==> config.mk <==
export PLATFORM = ihp-sg13g2
export DESIGN_NAME = dct2_2d_sequencer
export DESIGN_NICKNAME = d
export VERILOG_FILES = /design/src/rtl/dct2_pkg.sv /design/src/rtl/dct2_seq_delay.sv /design/src/rtl/dct2_2d_sequencer.sv
export SDC_FILE = /design/constraint.sdc
export NUM_CORES = 1
export LEC_CHECK = 0
export BUFFER_PORTS_ARGS = -buffer_cell sg13g2_buf_1
export CORE_MARGIN = 24
export CORE_UTILIZATION = 48
export CTS_BUF_LIST = sg13g2_buf_16
export CTS_CLUSTER_DIAMETER = 150
export CTS_CLUSTER_SIZE = 6
export DETAILED_ROUTE_END_ITERATION = 16
export PLACE_DENSITY_LB_ADDON = 0.25
export SLEW_MARGIN = 20
export SYNTH_ARGS = -nofsm -noshare
export SYNTH_HDL_FRONTEND = slang
export SYNTH_HIERARCHICAL = 1
export SYNTH_SLANG_ARGS = --single-unit
==> constraint.sdc <==
create_clock -name clk -period 0.8 [get_ports clk]
set_input_delay 0.08 -clock clk [delete_from_list [all_inputs] [get_ports clk]]
set_output_delay 0.08 -clock clk [all_outputs]
set_load 0.02 [all_outputs]
==> src/rtl/dct2_pkg.sv <==
// Shared types and helpers for the 2D DCT-II block sequencer.
// Holds the sequencer state encoding, the supported block-size range
// and the block-size clamp used when a start request is accepted.
package dct2_pkg;

  localparam int LOG2_MIN = 2;
  localparam int LOG2_MAX = 5;

  typedef enum logic [2:0] {
    IDLE    = 3'd0,
    H       = 3'd1,
    H_DRAIN = 3'd2,
    V       = 3'd3,
    V_DRAIN = 3'd4,
    DONE    = 3'd5
  } state_t;

  // Clamp a requested log2 block size into [LOG2_MIN, hi].
  function automatic logic [2:0] clamp_log2(input logic [2:0] req, input logic [2:0] hi);
    logic [2:0] res;
    if (req < 3'(LOG2_MIN)) begin
      res = 3'(LOG2_MIN);
    end else if (req > hi) begin
      res = hi;
    end else begin
      res = req;
    end
    return res;
  endfunction

endpackage

==> src/rtl/dct2_seq_delay.sv <==
// Issue-to-result delay line for the 1D core.
// Carries {valid, direction, index} of every issued row/column through
// CORE_LAT register stages so the result bookkeeping lines up with the
// core output: horizontal results become transpose-buffer writes,
// vertical results become final columns for downstream.
module dct2_seq_delay #(
  parameter int CORE_LAT = 2,
  parameter int IDX_W    = 5
) (
  input  logic             clk,
  input  logic             reset,
  input  logic             issue_en,
  input  logic             issue_dir,
  input  logic [IDX_W-1:0] issue_idx,
  output logic             wr_en,
  output logic [IDX_W-1:0] wr_idx,
  output logic             out_valid,
  output logic [IDX_W-1:0] out_idx
);

  localparam int W = IDX_W + 2;

  logic [W-1:0] pipe_r [CORE_LAT];
  logic [W-1:0] tail_s;

  // Shift issue descriptors one stage per cycle; reset drops anything in flight.
  always_ff @(posedge clk or posedge reset) begin
    if (reset) begin
      for (int i = 0; i < CORE_LAT; i++) begin
        pipe_r[i] <= '0;
      end
    end else begin
      pipe_r[0] <= {issue_en, issue_dir, issue_idx};
      for (int i = 1; i < CORE_LAT; i++) begin
        pipe_r[i] <= pipe_r[i-1];
      end
    end
  end

  assign tail_s = pipe_r[CORE_LAT-1];

  // Split the emerging result by the pass it was issued in; indices read 0 when idle.
  always_comb begin
    wr_en     = tail_s[W-1] & tail_s[W-2];
    out_valid = tail_s[W-1] & ~tail_s[W-2];
    if (wr_en) begin
      wr_idx = tail_s[IDX_W-1:0];
    end else begin
      wr_idx = '0;
    end
    if (out_valid) begin
      out_idx = tail_s[IDX_W-1:0];
    end else begin
      out_idx = '0;
    end
  end

endmodule

==> src/rtl/dct2_2d_sequencer.sv <==
// 2D DCT-II block sequencer.
// Runs one block through the shared 1D core twice: a horizontal pass that
// reads N rows from the source block and writes the results into the
// transpose RAM, then a vertical pass that reads N columns back from the
// transpose RAM and hands the results downstream under dst_ready credit.
// Optional build macro DCT2_SEQ_STALL_CNT_EN adds a stall_cnt output that
// counts vertical-pass cycles lost to missing downstream credit.
module dct2_2d_sequencer
  import dct2_pkg::*;
#(
  parameter int MAX_LOG2 = 5,
  parameter int CORE_LAT = 2,
  parameter int IDX_W    = 5
) (
  input  logic             clk,
  input  logic             reset,
  input  logic             start,
  input  logic [2:0]       log2_size,
  input  logic             dst_ready,
  output logic             ready,
  output logic             busy,
  output logic             rd_en,
  output logic [IDX_W-1:0] rd_idx,
  output logic             direction,
  output logic             mux,
  output logic             wr_en,
  output logic [IDX_W-1:0] wr_idx,
  output logic             out_valid,
  output logic [IDX_W-1:0] out_idx,
`ifdef DCT2_SEQ_STALL_CNT_EN
  output logic [15:0]      stall_cnt,
`endif
  output logic             done
);

  // The drain counter only needs to reach CORE_LAT-1.
  localparam int LAT_W = (CORE_LAT > 1) ? $clog2(CORE_LAT) : 1;
  localparam logic [LAT_W-1:0] LAT_LAST = LAT_W'(CORE_LAT - 1);

  state_t           state_r;
  state_t           state_next_s;
  logic [IDX_W-1:0] cnt_r;
  logic [IDX_W-1:0] cnt_next_s;
  logic [LAT_W-1:0] lat_r;
  logic [LAT_W-1:0] lat_next_s;
  logic [IDX_W-1:0] last_idx_r;
  logic             accept_s;

  // State, index counter and drain counter registers.
  always_ff @(posedge clk or posedge reset) begin
    if (reset) begin
      state_r <= IDLE;
      cnt_r   <= '0;
      lat_r   <= '0;
    end else begin
      state_r <= state_next_s;
      cnt_r   <= cnt_next_s;
      lat_r   <= lat_next_s;
    end
  end

  // Capture the last row/column index of the clamped block size on an accepted start.
  always_ff @(posedge clk or posedge reset) begin
    if (reset) begin
      last_idx_r <= '0;
    end else if (accept_s) begin
      last_idx_r <= IDX_W'((32'd1 << clamp_log2(log2_size, 3'(MAX_LOG2))) - 32'd1);
    end else begin
      last_idx_r <= last_idx_r;
    end
  end

  // Next-state logic and per-state issue/control outputs.
  always_comb begin
    state_next_s = state_r;
    cnt_next_s   = cnt_r;
    lat_next_s   = lat_r;
    accept_s     = 1'b0;
    ready        = 1'b0;
    rd_en        = 1'b0;
    rd_idx       = '0;
    direction    = 1'b0;
    mux          = 1'b0;
    done         = 1'b0;

    case (state_r)
      IDLE: begin
        ready      = 1'b1;
        direction  = 1'b1;
        cnt_next_s = '0;
        lat_next_s = '0;
        if (start) begin
          accept_s     = 1'b1;
          state_next_s = H;
        end else begin
          state_next_s = IDLE;
        end
      end

      H: begin
        // Source rows issue back to back; downstream credit is irrelevant here.
        direction = 1'b1;
        rd_en     = 1'b1;
        rd_idx    = cnt_r;
        if (cnt_r == last_idx_r) begin
          cnt_next_s   = '0;
          state_next_s = H_DRAIN;
        end else begin
          cnt_next_s = cnt_r + IDX_W'(1);
        end
      end

      H_DRAIN: begin
        // Let the last row result land in the transpose RAM before reading columns.
        direction = 1'b1;
        if (lat_r == LAT_LAST) begin
          lat_next_s   = '0;
          cnt_next_s   = '0;
          state_next_s = V;
        end else begin
          lat_next_s = lat_r + LAT_W'(1);
        end
      end

      V: begin
        // A column issues only with downstream credit; otherwise the index holds.
        mux    = 1'b1;
        rd_en  = dst_ready;
        rd_idx = cnt_r;
        if (dst_ready) begin
          if (cnt_r == last_idx_r) begin
            cnt_next_s   = '0;
            state_next_s = V_DRAIN;
          end else begin
            cnt_next_s = cnt_r + IDX_W'(1);
          end
        end else begin
          cnt_next_s = cnt_r;
        end
      end

      V_DRAIN: begin
        mux = 1'b1;
        if (lat_r == LAT_LAST) begin
          lat_next_s   = '0;
          state_next_s = DONE;
        end else begin
          lat_next_s = lat_r + LAT_W'(1);
        end
      end

      DONE: begin
        done         = 1'b1;
        state_next_s = IDLE;
      end

      default: begin
        state_next_s = IDLE;
        cnt_next_s   = '0;
        lat_next_s   = '0;
      end
    endcase
  end

  assign busy = ~ready;

  dct2_seq_delay #(
    .CORE_LAT (CORE_LAT),
    .IDX_W    (IDX_W)
  ) u_delay (
    .clk       (clk),
    .reset     (reset),
    .issue_en  (rd_en),
    .issue_dir (direction),
    .issue_idx (rd_idx),
    .wr_en     (wr_en),
    .wr_idx    (wr_idx),
    .out_valid (out_valid),
    .out_idx   (out_idx)
  );

`ifdef DCT2_SEQ_STALL_CNT_EN
  // Count vertical-pass cycles without downstream credit, saturating.
  always_ff @(posedge clk or posedge reset) begin
    if (reset) begin
      stall_cnt <= 16'd0;
    end else if (accept_s) begin
      stall_cnt <= 16'd0;
    end else if ((state_r == V) && !dst_ready && (stall_cnt != 16'hFFFF)) begin
      stall_cnt <= stall_cnt + 16'd1;
    end else begin
      stall_cnt <= stall_cnt;
    end
  end
`endif

endmodule

==> ihp-sg13g2_excerpts/config.mk <==
# Excerpt of ihp-sg13g2/config.mk
# A value set with ?= is a default, which the design's own settings replace.
export DONT_USE_CELLS += \
sg13g2_lgcp_1 \
sg13g2_sighold \
sg13g2_slgcp_1 \
sg13g2_dfrbp_2
export MIN_ROUTING_LAYER    ?= Metal2
export MAX_ROUTING_LAYER    ?= Metal5
==> ihp-sg13g2_excerpts/tech.lef <==
# Excerpt of ihp-sg13g2/lef/sg13g2_tech.lef
LAYER Metal2
  TYPE ROUTING ;
  DIRECTION VERTICAL ;
  PITCH 0.48 ;
  WIDTH 0.20 ;
END Metal2
LAYER Metal3
  TYPE ROUTING ;
  DIRECTION HORIZONTAL ;
  PITCH 0.42 ;
  WIDTH 0.20 ;
END Metal3
LAYER Metal4
  TYPE ROUTING ;
  DIRECTION VERTICAL ;
  PITCH 0.48 ;
  WIDTH 0.20 ;
END Metal4
LAYER Metal5
  TYPE ROUTING ;
  DIRECTION HORIZONTAL ;
  PITCH 0.42 ;
  WIDTH 0.20 ;
END Metal5
# Excerpt of ihp-sg13g2/lef/sg13g2_stdcell.lef
SITE CoreSite
  CLASS CORE ;
  SIZE 0.48 BY 3.78 ;
END CoreSite
==> ihp-sg13g2_excerpts/setRC.tcl <==
# Excerpt of ihp-sg13g2/setRC.tcl
# Resistance in kohm and capacitance in pF, per um of wire. Final timing uses extracted values instead.
set_layer_rc -layer Metal2 -resistance 2.53519E-03 -capacitance 1.69121E-04
set_layer_rc -layer Metal3 -resistance 1.54329E-03 -capacitance 1.82832E-04
set_layer_rc -layer Metal4 -resistance 6.31424E-04 -capacitance 1.66454E-04
set_layer_rc -layer Metal5 -resistance 6.84051E-04 -capacitance 8.57431E-05
set_wire_rc -signal -resistance 2.07259E-03 -capacitance 1.73072E-04
set_wire_rc -clock -resistance 2.48603E-03 -capacitance 1.44812E-04
==> ihp-sg13g2_excerpts/cells.lib <==
/* An excerpt, not the whole library; the values are those that the flow read. Cells: for some kinds
   of gate, the type with the most instances after synthesis. Some cells of the worst setup path
   after layout are included. Delay tables are given for some arcs of that path, cut to the rows and
   columns near its slews and loads. Of an arc's conditions, only those that set its delay on the
   path are kept. The other tables are samples, cut to their first index points. Everything else is
   left out. */
/* ihp-sg13g2/lib/sg13g2_stdcell_typ_1p20V_25C.lib */
library (sg13g2_stdcell_typ_1p20V_25C) {
  delay_model : table_lookup;
  capacitive_load_unit (1,pf);
  leakage_power_unit : "1pW";
  time_unit : "1ns";
  voltage_unit : "1V";
  input_threshold_pct_fall : 50;
  input_threshold_pct_rise : 50;
  nom_temperature : 25;
  nom_voltage : 1.2;
  output_threshold_pct_fall : 50;
  output_threshold_pct_rise : 50;
  slew_lower_threshold_pct_fall : 20;
  slew_lower_threshold_pct_rise : 20;
  slew_upper_threshold_pct_fall : 80;
  slew_upper_threshold_pct_rise : 80;
  operating_conditions (sg13g2_stdcell_typ_1p20V_25C) {
    process : 1;
    temperature : 25;
    voltage : 1.2;
  }
  lu_table_template (TIMING_DELAY_7x7ds1) {
    variable_1 : input_net_transition;
    variable_2 : total_output_net_capacitance;
  }
  power_lut_template (passive_POWER_7x1ds1) {
    variable_1 : input_transition_time;
  }
  cell (sg13g2_a22oi_1) {
    area : 10.8486;
    pin (Y) {
      direction : "output";
      function : "!((A1*A2)+(B1*B2))";
      max_capacitance : 0.3;
      timing () {
        related_pin : "B2";
        timing_sense : negative_unate;
        timing_type : combinational;
        when : "(A1 * !A2)";
        cell_rise (TIMING_DELAY_7x7ds1) {
          index_1 ("0.0186, 0.0966");
          index_2 ("0.001, 0.0234");
          values ( \
            "0.0488768, 0.181292", \
            "0.0767183, 0.216653" \
          );
        }
      }
    }
    pin (A1) {
      direction : "input";
      capacitance : 0.00310361;
    }
    pin (A2) {
      direction : "input";
      capacitance : 0.00309569;
    }
    pin (B1) {
      direction : "input";
      capacitance : 0.00303787;
    }
    pin (B2) {
      direction : "input";
      capacitance : 0.00301539;
    }
  }
  cell (sg13g2_and2_1) {
    area : 9.072;
    cell_leakage_power : 137.61;
    pin (X) {
      direction : "output";
      function : "(A*B)";
      max_capacitance : 0.3;
    }
    pin (A) {
      direction : "input";
      capacitance : 0.00254256;
    }
    pin (B) {
      direction : "input";
      capacitance : 0.00253612;
    }
  }
  cell (sg13g2_and2_2) {
    area : 10.8864;
    pin (X) {
      direction : "output";
      function : "(A*B)";
      max_capacitance : 0.6;
      timing () {
        related_pin : "B";
        timing_sense : positive_unate;
        timing_type : combinational;
        cell_rise (TIMING_DELAY_7x7ds1) {
          index_1 ("0.0186, 0.0966");
          index_2 ("0.001, 0.0468, 0.078");
          values ( \
            "0.0863817, 0.164218, 0.208246", \
            "0.119986, 0.198528, 0.24261" \
          );
        }
      }
    }
    pin (A) {
      direction : "input";
      capacitance : 0.00253864;
    }
    pin (B) {
      direction : "input";
      capacitance : 0.00255322;
    }
  }
  cell (sg13g2_dfrbpq_1) {
    area : 48.9888;
    cell_leakage_power : 510.516;
    pin (Q) {
      direction : "output";
      function : "IQ";
      max_capacitance : 0.3;
    }
    pin (CLK) {
      direction : "input";
      capacitance : 0.00276968;
      internal_power () {
        rise_power (passive_POWER_7x1ds1) {
          index_1 ("0.0186, 0.0966");
          values ( \
            "0.0110468, 0.0106605" \
          );
        }
      }
    }
    pin (D) {
      direction : "input";
      capacitance : 0.00141962;
    }
    pin (RESET_B) {
      direction : "input";
      capacitance : 0.00508666;
    }
    ff (IQ,IQN) {
      clear : "RESET_B'";
      clocked_on : "CLK";
      next_state : "D";
    }
  }
  cell (sg13g2_dfrbpq_2) {
    area : 50.8032;
    pin (Q) {
      direction : "output";
      function : "IQ";
      max_capacitance : 0.6;
      timing () {
        related_pin : "CLK";
        timing_sense : non_unate;
        timing_type : rising_edge;
        cell_rise (TIMING_DELAY_7x7ds1) {
          index_1 ("0.0186, 0.0966");
          index_2 ("0.001, 0.0468");
          values ( \
            "0.167479, 0.239245", \
            "0.205028, 0.276785" \
          );
        }
      }
    }
    pin (CLK) {
      direction : "input";
      capacitance : 0.00277906;
    }
    pin (D) {
      direction : "input";
      capacitance : 0.00142328;
    }
    pin (RESET_B) {
      direction : "input";
      capacitance : 0.00513072;
    }
    ff (IQ,IQN) {
      clear : "RESET_B'";
      clocked_on : "CLK";
      next_state : "D";
    }
  }
  cell (sg13g2_nand3_1) {
    area : 9.072;
    pin (Y) {
      direction : "output";
      function : "!(A*B*C)";
      max_capacitance : 0.3;
      timing () {
        related_pin : "C";
        timing_sense : negative_unate;
        timing_type : combinational;
        cell_fall (TIMING_DELAY_7x7ds1) {
          index_1 ("0.0186, 0.0966");
          index_2 ("0.001, 0.0234, 0.039");
          values ( \
            "0.0571511, 0.192513, 0.285443", \
            "0.0828929, 0.223763, 0.317191" \
          );
        }
      }
    }
    pin (A) {
      direction : "input";
      capacitance : 0.00287977;
    }
    pin (B) {
      direction : "input";
      capacitance : 0.00300949;
    }
    pin (C) {
      direction : "input";
      capacitance : 0.00297917;
    }
  }
  cell (sg13g2_o21ai_1) {
    area : 9.072;
    cell_leakage_power : 126.64;
    pin (Y) {
      direction : "output";
      function : "!((A1+A2)*B1)";
      max_capacitance : 0.3;
    }
    pin (A1) {
      direction : "input";
      capacitance : 0.00337155;
    }
    pin (A2) {
      direction : "input";
      capacitance : 0.0033406;
    }
    pin (B1) {
      direction : "input";
      capacitance : 0.00320963;
    }
  }
  cell (sg13g2_or3_2) {
    area : 14.5152;
    pin (X) {
      direction : "output";
      function : "(A+B+C)";
      max_capacitance : 0.6;
      timing () {
        related_pin : "B";
        timing_sense : positive_unate;
        timing_type : combinational;
        cell_fall (TIMING_DELAY_7x7ds1) {
          index_1 ("0.0186, 0.0966, 0.174");
          index_2 ("0.001, 0.0468");
          values ( \
            "0.162252, 0.253196", \
            "0.19095, 0.282222", \
            "0.214567, 0.306466" \
          );
        }
      }
    }
    pin (A) {
      direction : "input";
      capacitance : 0.00258569;
    }
    pin (B) {
      direction : "input";
      capacitance : 0.00252154;
    }
    pin (C) {
      direction : "input";
      capacitance : 0.00239671;
    }
  }
}
---- The excerpt's cells in the synthesized netlist ----
cells by type
  cell type         count  area (um^2)
  dfrbpq_1          27     1322.7
  and2_1            19     172.4
  o21ai_1           13     117.9
  a22oi_1           5      54.2
  nand3_1           4      36.3
  or3_2             1      14.5
  other types (22)  60     613.3
  all cells         129    2331.3

---- Cell delays on the worst setup path of the routed design ----
Extracted parasitics: loads include the wires, and delays are computed at the effective capacitance, not at the whole load.
launch
  path kind ............................... flip-flop to flip-flop
  launch clock arrival .................... 0.1351 ns
arc by arc
  cell type  timing arc  edge in and out  wire delay to the input (ns)  input slew (ns)  fanout  load capacitance (pF)  cell delay (ns)
  dfrbpq_2   CLK to Q    rise to rise     0.0000                        0.0220           3       0.0159                 0.1923
  and2_2     B to X      rise to rise     0.0003                        0.0452           3       0.0176                 0.1260
  buf_8      A to X      rise to rise     0.0002                        0.0524           2       0.0149                 0.0777
  nand3_1    C to Y      rise to fall     0.0001                        0.0224           2       0.0102                 0.1141
  or3_2      B to X      fall to fall     0.0002                        0.1144           1       0.0054                 0.2051
  a22oi_1    B2 to Y     fall to rise     0.0000                        0.0447           1       0.0031                 0.0706
at the end point
  arrival time ............................ 0.9217 ns
  required time ........................... 0.8066 ns
  path slack .............................. -0.1152 ns

==> results.rst <==
.. list-table::
   :header-rows: 1

   * - Metric
     - Value
   * - Largest net degree at the start of global routing
     - 9
   * - Root Driver
     - sg13g2_buf_16
   * - R2R setup slack
     - -0.12 ns
   * - Routed Metal2 length
     - 2930 µm
   * - Critical path start-end classification
     - register to register
   * - Compound-gate portion of the synthesized area
     - 0.122
   * - Well Taps
     - 0
   * - Antenna Violating Nets Remaining
     - 0
   * - Global-route wire length before repair
     - 8160 µm
   * - DPL Wire Length
     - 3560 µm
   * - Clock-pin slew of the registers on the worst-case setup and hold paths
     - 0.02 ns
   * - Fraction of post-synthesis cell area in the top cell type by area
     - 0.567
   * - Post-Layout Inst Area
     - 3590 µm²
   * - Total power consumption of the routed design
     - 7.02 mW
   * - Most common library cell in the layout ignoring fill and taps
     - sg13g2_buf_1
   * - CTS tree
     - built
   * - Register bit count reported by yosys
     - 27
   * - H-tree level count
     - 2
   * - Grt ovf
     - 0
   * - Hold Fails Final Rpt
     - 0
   * - Share of the core filled with cells in the final layout
     - 0.802
   * - Worst stage delay on the critical path
     - 0.21 ns
   * - GRT Total Usage
     - 0.0541
   * - Maximum VDD drop
     - 15400 µV
   * - WP depth
     - 5
   * - Post-synth cell types
     - 28
   * - Run status
     - finished with violations
   * - Number of iterations in the first detailed-routing pass
     - 4
   * - Clock network latency to the later pin of the worst-skew pair
     - 0.14 ns
   * - Syn-to-layout area delta
     - 53.9%
   * - Post-synth top flop
     - sg13g2_dfrbpq_1
   * - Netlist area before placement
     - 2330 µm²
   * - Time the final worst path needs with I/O delays and setup
     - 0.915 ns
   * - Hold Crit Class
     - input pin to register
   * - Metal4 routed WL
     - 199 µm
   * - Antenna Cells
     - 0
   * - Mux share of post-synthesis cell area
     - 0.00778
   * - Layout cell share with drive strength beyond 1
     - 0.330
   * - Arrival time worst endpoint
     - 0.92 ns
   * - Simple logic cell fraction of the synthesized area
     - 0.230
   * - Slew headroom
     - 0.917
   * - Setup crit start
     - cnt_r[0]
   * - Total via count in the routed design
     - 1272
   * - DRC violation count after routing
     - 0
   * - Die X-Extent
     - 118 µm
   * - Number of I/O pins
     - 30
   * - Violations in the final reports
     - negative setup slack
   * - Startpoint class of the critical path
     - register
   * - Endpoint class of the critical path
     - register
   * - Main combinational cell family by area after synthesis
     - simple AND/OR/NAND/NOR gates
   * - RSZ-0062 raised after global routing
     - yes
   * - Detailed-route wire length per cell
     - 22.7 µm
   * - Post-Syn Area per Cell
     - 18.1 µm²
   * - Setup ws final
     - -0.115 ns
   * - Quantity of I/O buffers inserted on ports
     - 29
   * - Slew at the pin with the worst max-slew slack
     - 0.208 ns
   * - Maximum capacitance violations
     - 0
   * - Quantity of hold-fixing buffers added after cts
     - 0
   * - Power per cell area
     - 1960 nW/µm²
   * - Maximum achievable frequency
     - 1090 MHz
   * - Largest cells by area after synthesis
     - sg13g2_dfrbpq_1 (57%), sg13g2_and2_1 (7.4%), sg13g2_o21ai_1 (5.1%)
   * - Critical path peak fanout
     - 3
   * - Required arrival time at the worst endpoint
     - 0.81 ns
   * - Number of placed instances with taps included
     - 199
   * - Xor and xnor area share after synthesis
     - 0.0187
   * - Fin cells
     - 230
   * - Routability Congestion
     - 0.548
   * - Filler cell count in the final layout
     - 159
   * - Setup TNS
     - -1.62 ns
   * - Worst-case hold slack
     - 0.155 ns
   * - Dominant cell type by area after synthesis
     - sg13g2_dfrbpq_1
   * - Setup violators final
     - 24
   * - Reg-to-reg endpoint
     - cnt_r[3]
   * - Startpoint of the lowest-slack register-to-register path
     - cnt_r[0]
   * - Worst Setup EP
     - cnt_r[3]
   * - Post-place instance area
     - 2830 µm²
   * - Final Max Slew Viols
     - 0
   * - Final setup skew
     - 0.00156 ns
   * - Crit path buf inv count
     - 1
   * - Net count after synthesis
     - 136
   * - Metal3 wire length
     - 2100 µm
   * - Drt initial violations
     - 144
   * - Die extent in y
     - 118 µm
   * - Area of the placeable core
     - 4470 µm²
   * - Number of global-route vias before repair
     - 1227
   * - Commonest non-fill, non-tap cells in the layout
     - sg13g2_buf_1 (62), sg13g2_dfrbpq_1 (19), sg13g2_buf_2 (19)
   * - Fraction of the yosys area taken by sequential cells
     - 0.567
   * - Number of placement rows
     - 17
   * - Initial core utilization
     - 0.521
   * - CP cell instances
     - and2_2, buf_8, nand3_1, or3_2, a22oi_1
   * - Count of cells along the worst register-to-register path
     - 5
   * - Number of warning messages in the yosys log
     - 4
   * - Leakage component of the power
     - 94.9 nW
   * - Final layout net count
     - 236
   * - Minimum setup slack after placement
     - -0.119 ns
   * - Die outline area
     - 13900 µm²
   * - Kind of cell with the highest combined delay on the critical path
     - simple AND/OR/NAND/NOR gates
   * - TritonCTS buffer count
     - 5
   * - Slowest library cell on the worst path
     - sg13g2_or3_2
   * - Max-fanout violation count
     - 0
   * - Wire length after detailed routing
     - 5230 µm
   * - Final Cycle Share
     - 1.14
   * - Number of antenna violations at the first check in global routing
     - 0
   * - Average via count per standard cell
     - 5.53
   * - Number of sinks driven by the clock tree
     - 27
   * - Number of instances in the synthesized netlist
     - 129
   * - Maximum number of buffers from clock root to sink
     - 2
[where the power goes]
part           total (mW)  switching [mW]  internal (mW)
logic                2.95            1.36           1.59
clock network        1.30           0.374          0.921
registers            2.78           0.190           2.59
[how the worst min path moves through the flow]
stage,startpoint,endpoint,slack [ns],depth (start not counted)
2_1_floorplan,u_delay/pipe_r[7],u_delay/tail_s[0],0.18,0
3_3_place_gp,u_delay/pipe_r[12],u_delay/tail_s[5],0.19,0
3_5_place_dp,u_delay/pipe_r[12],u_delay/tail_s[5],0.19,0
4_1_cts,log2_size[2],last_idx_r[4],0.15,3
5_1_grt,log2_size[2],last_idx_r[3],0.17,2
6_report,log2_size[2],last_idx_r[4],0.16,3
[worst reg2reg max path, stage by stage (launching register included)]
cell	delay, ns
sg13g2_dfrbpq_2	0.19
sg13g2_and2_2	0.13
sg13g2_buf_8	0.08
sg13g2_nand3_1	0.11
sg13g2_or3_2	0.21
sg13g2_a22oi_1	0.07
[per-layer routing]
layer   track usage  vias to the layer above  share of wire
Metal1            -                      663              -
Metal2        0.155                      563           0.56
Metal3       0.0717                       46           0.40
Metal4            0                        0          0.038
Metal5            0                        -              0
[what timing repair did]
action | CTS | global route
pin swaps | 17 | 12
resized for setup | 52 | 16
setup endpoints to repair | 33 | 29
setup buffers | 20 | 5
[cells in the mapped netlist (3+ instances only)]
cell type and count:
sg13g2_nand2_1 9, sg13g2_xnor2_1 3, sg13g2_o21ai_1 13, sg13g2_a21o_1 3, sg13g2_nor3_1 4, sg13g2_inv_1 8, sg13g2_and2_1 19, sg13g2_a21oi_1 5
sg13g2_nand2b_1 5, sg13g2_nand3_1 4, sg13g2_a22oi_1 5, sg13g2_nor2_1 3, sg13g2_dfrbpq_1 27
[final cells by class]
type                       instances  area (µm²)  share of cell area
clock buffer                       5         227              0.0632
clock inverter                     3        16.3             0.00455
inverter                           8        47.2              0.0131
multi-input combinational         89         965               0.269
sequential                        27        1340               0.373
timing repair buffer              98         996               0.278
[logic make-up after synthesis]
kind of cell,count (synthesis)
mux,1
buf+inv,13
compound gates,28
xor+xnor,3
flops,27
simple gates,57
[sequential cells by signal, summed over array words and instances (netlist names)]
signal          cells
u_delay/tail_s      7
last_idx_r          4
state_r             3
cnt_r               5
lat_r               1
u_delay/pipe_r      7
(Power assumes the default switching activity.)
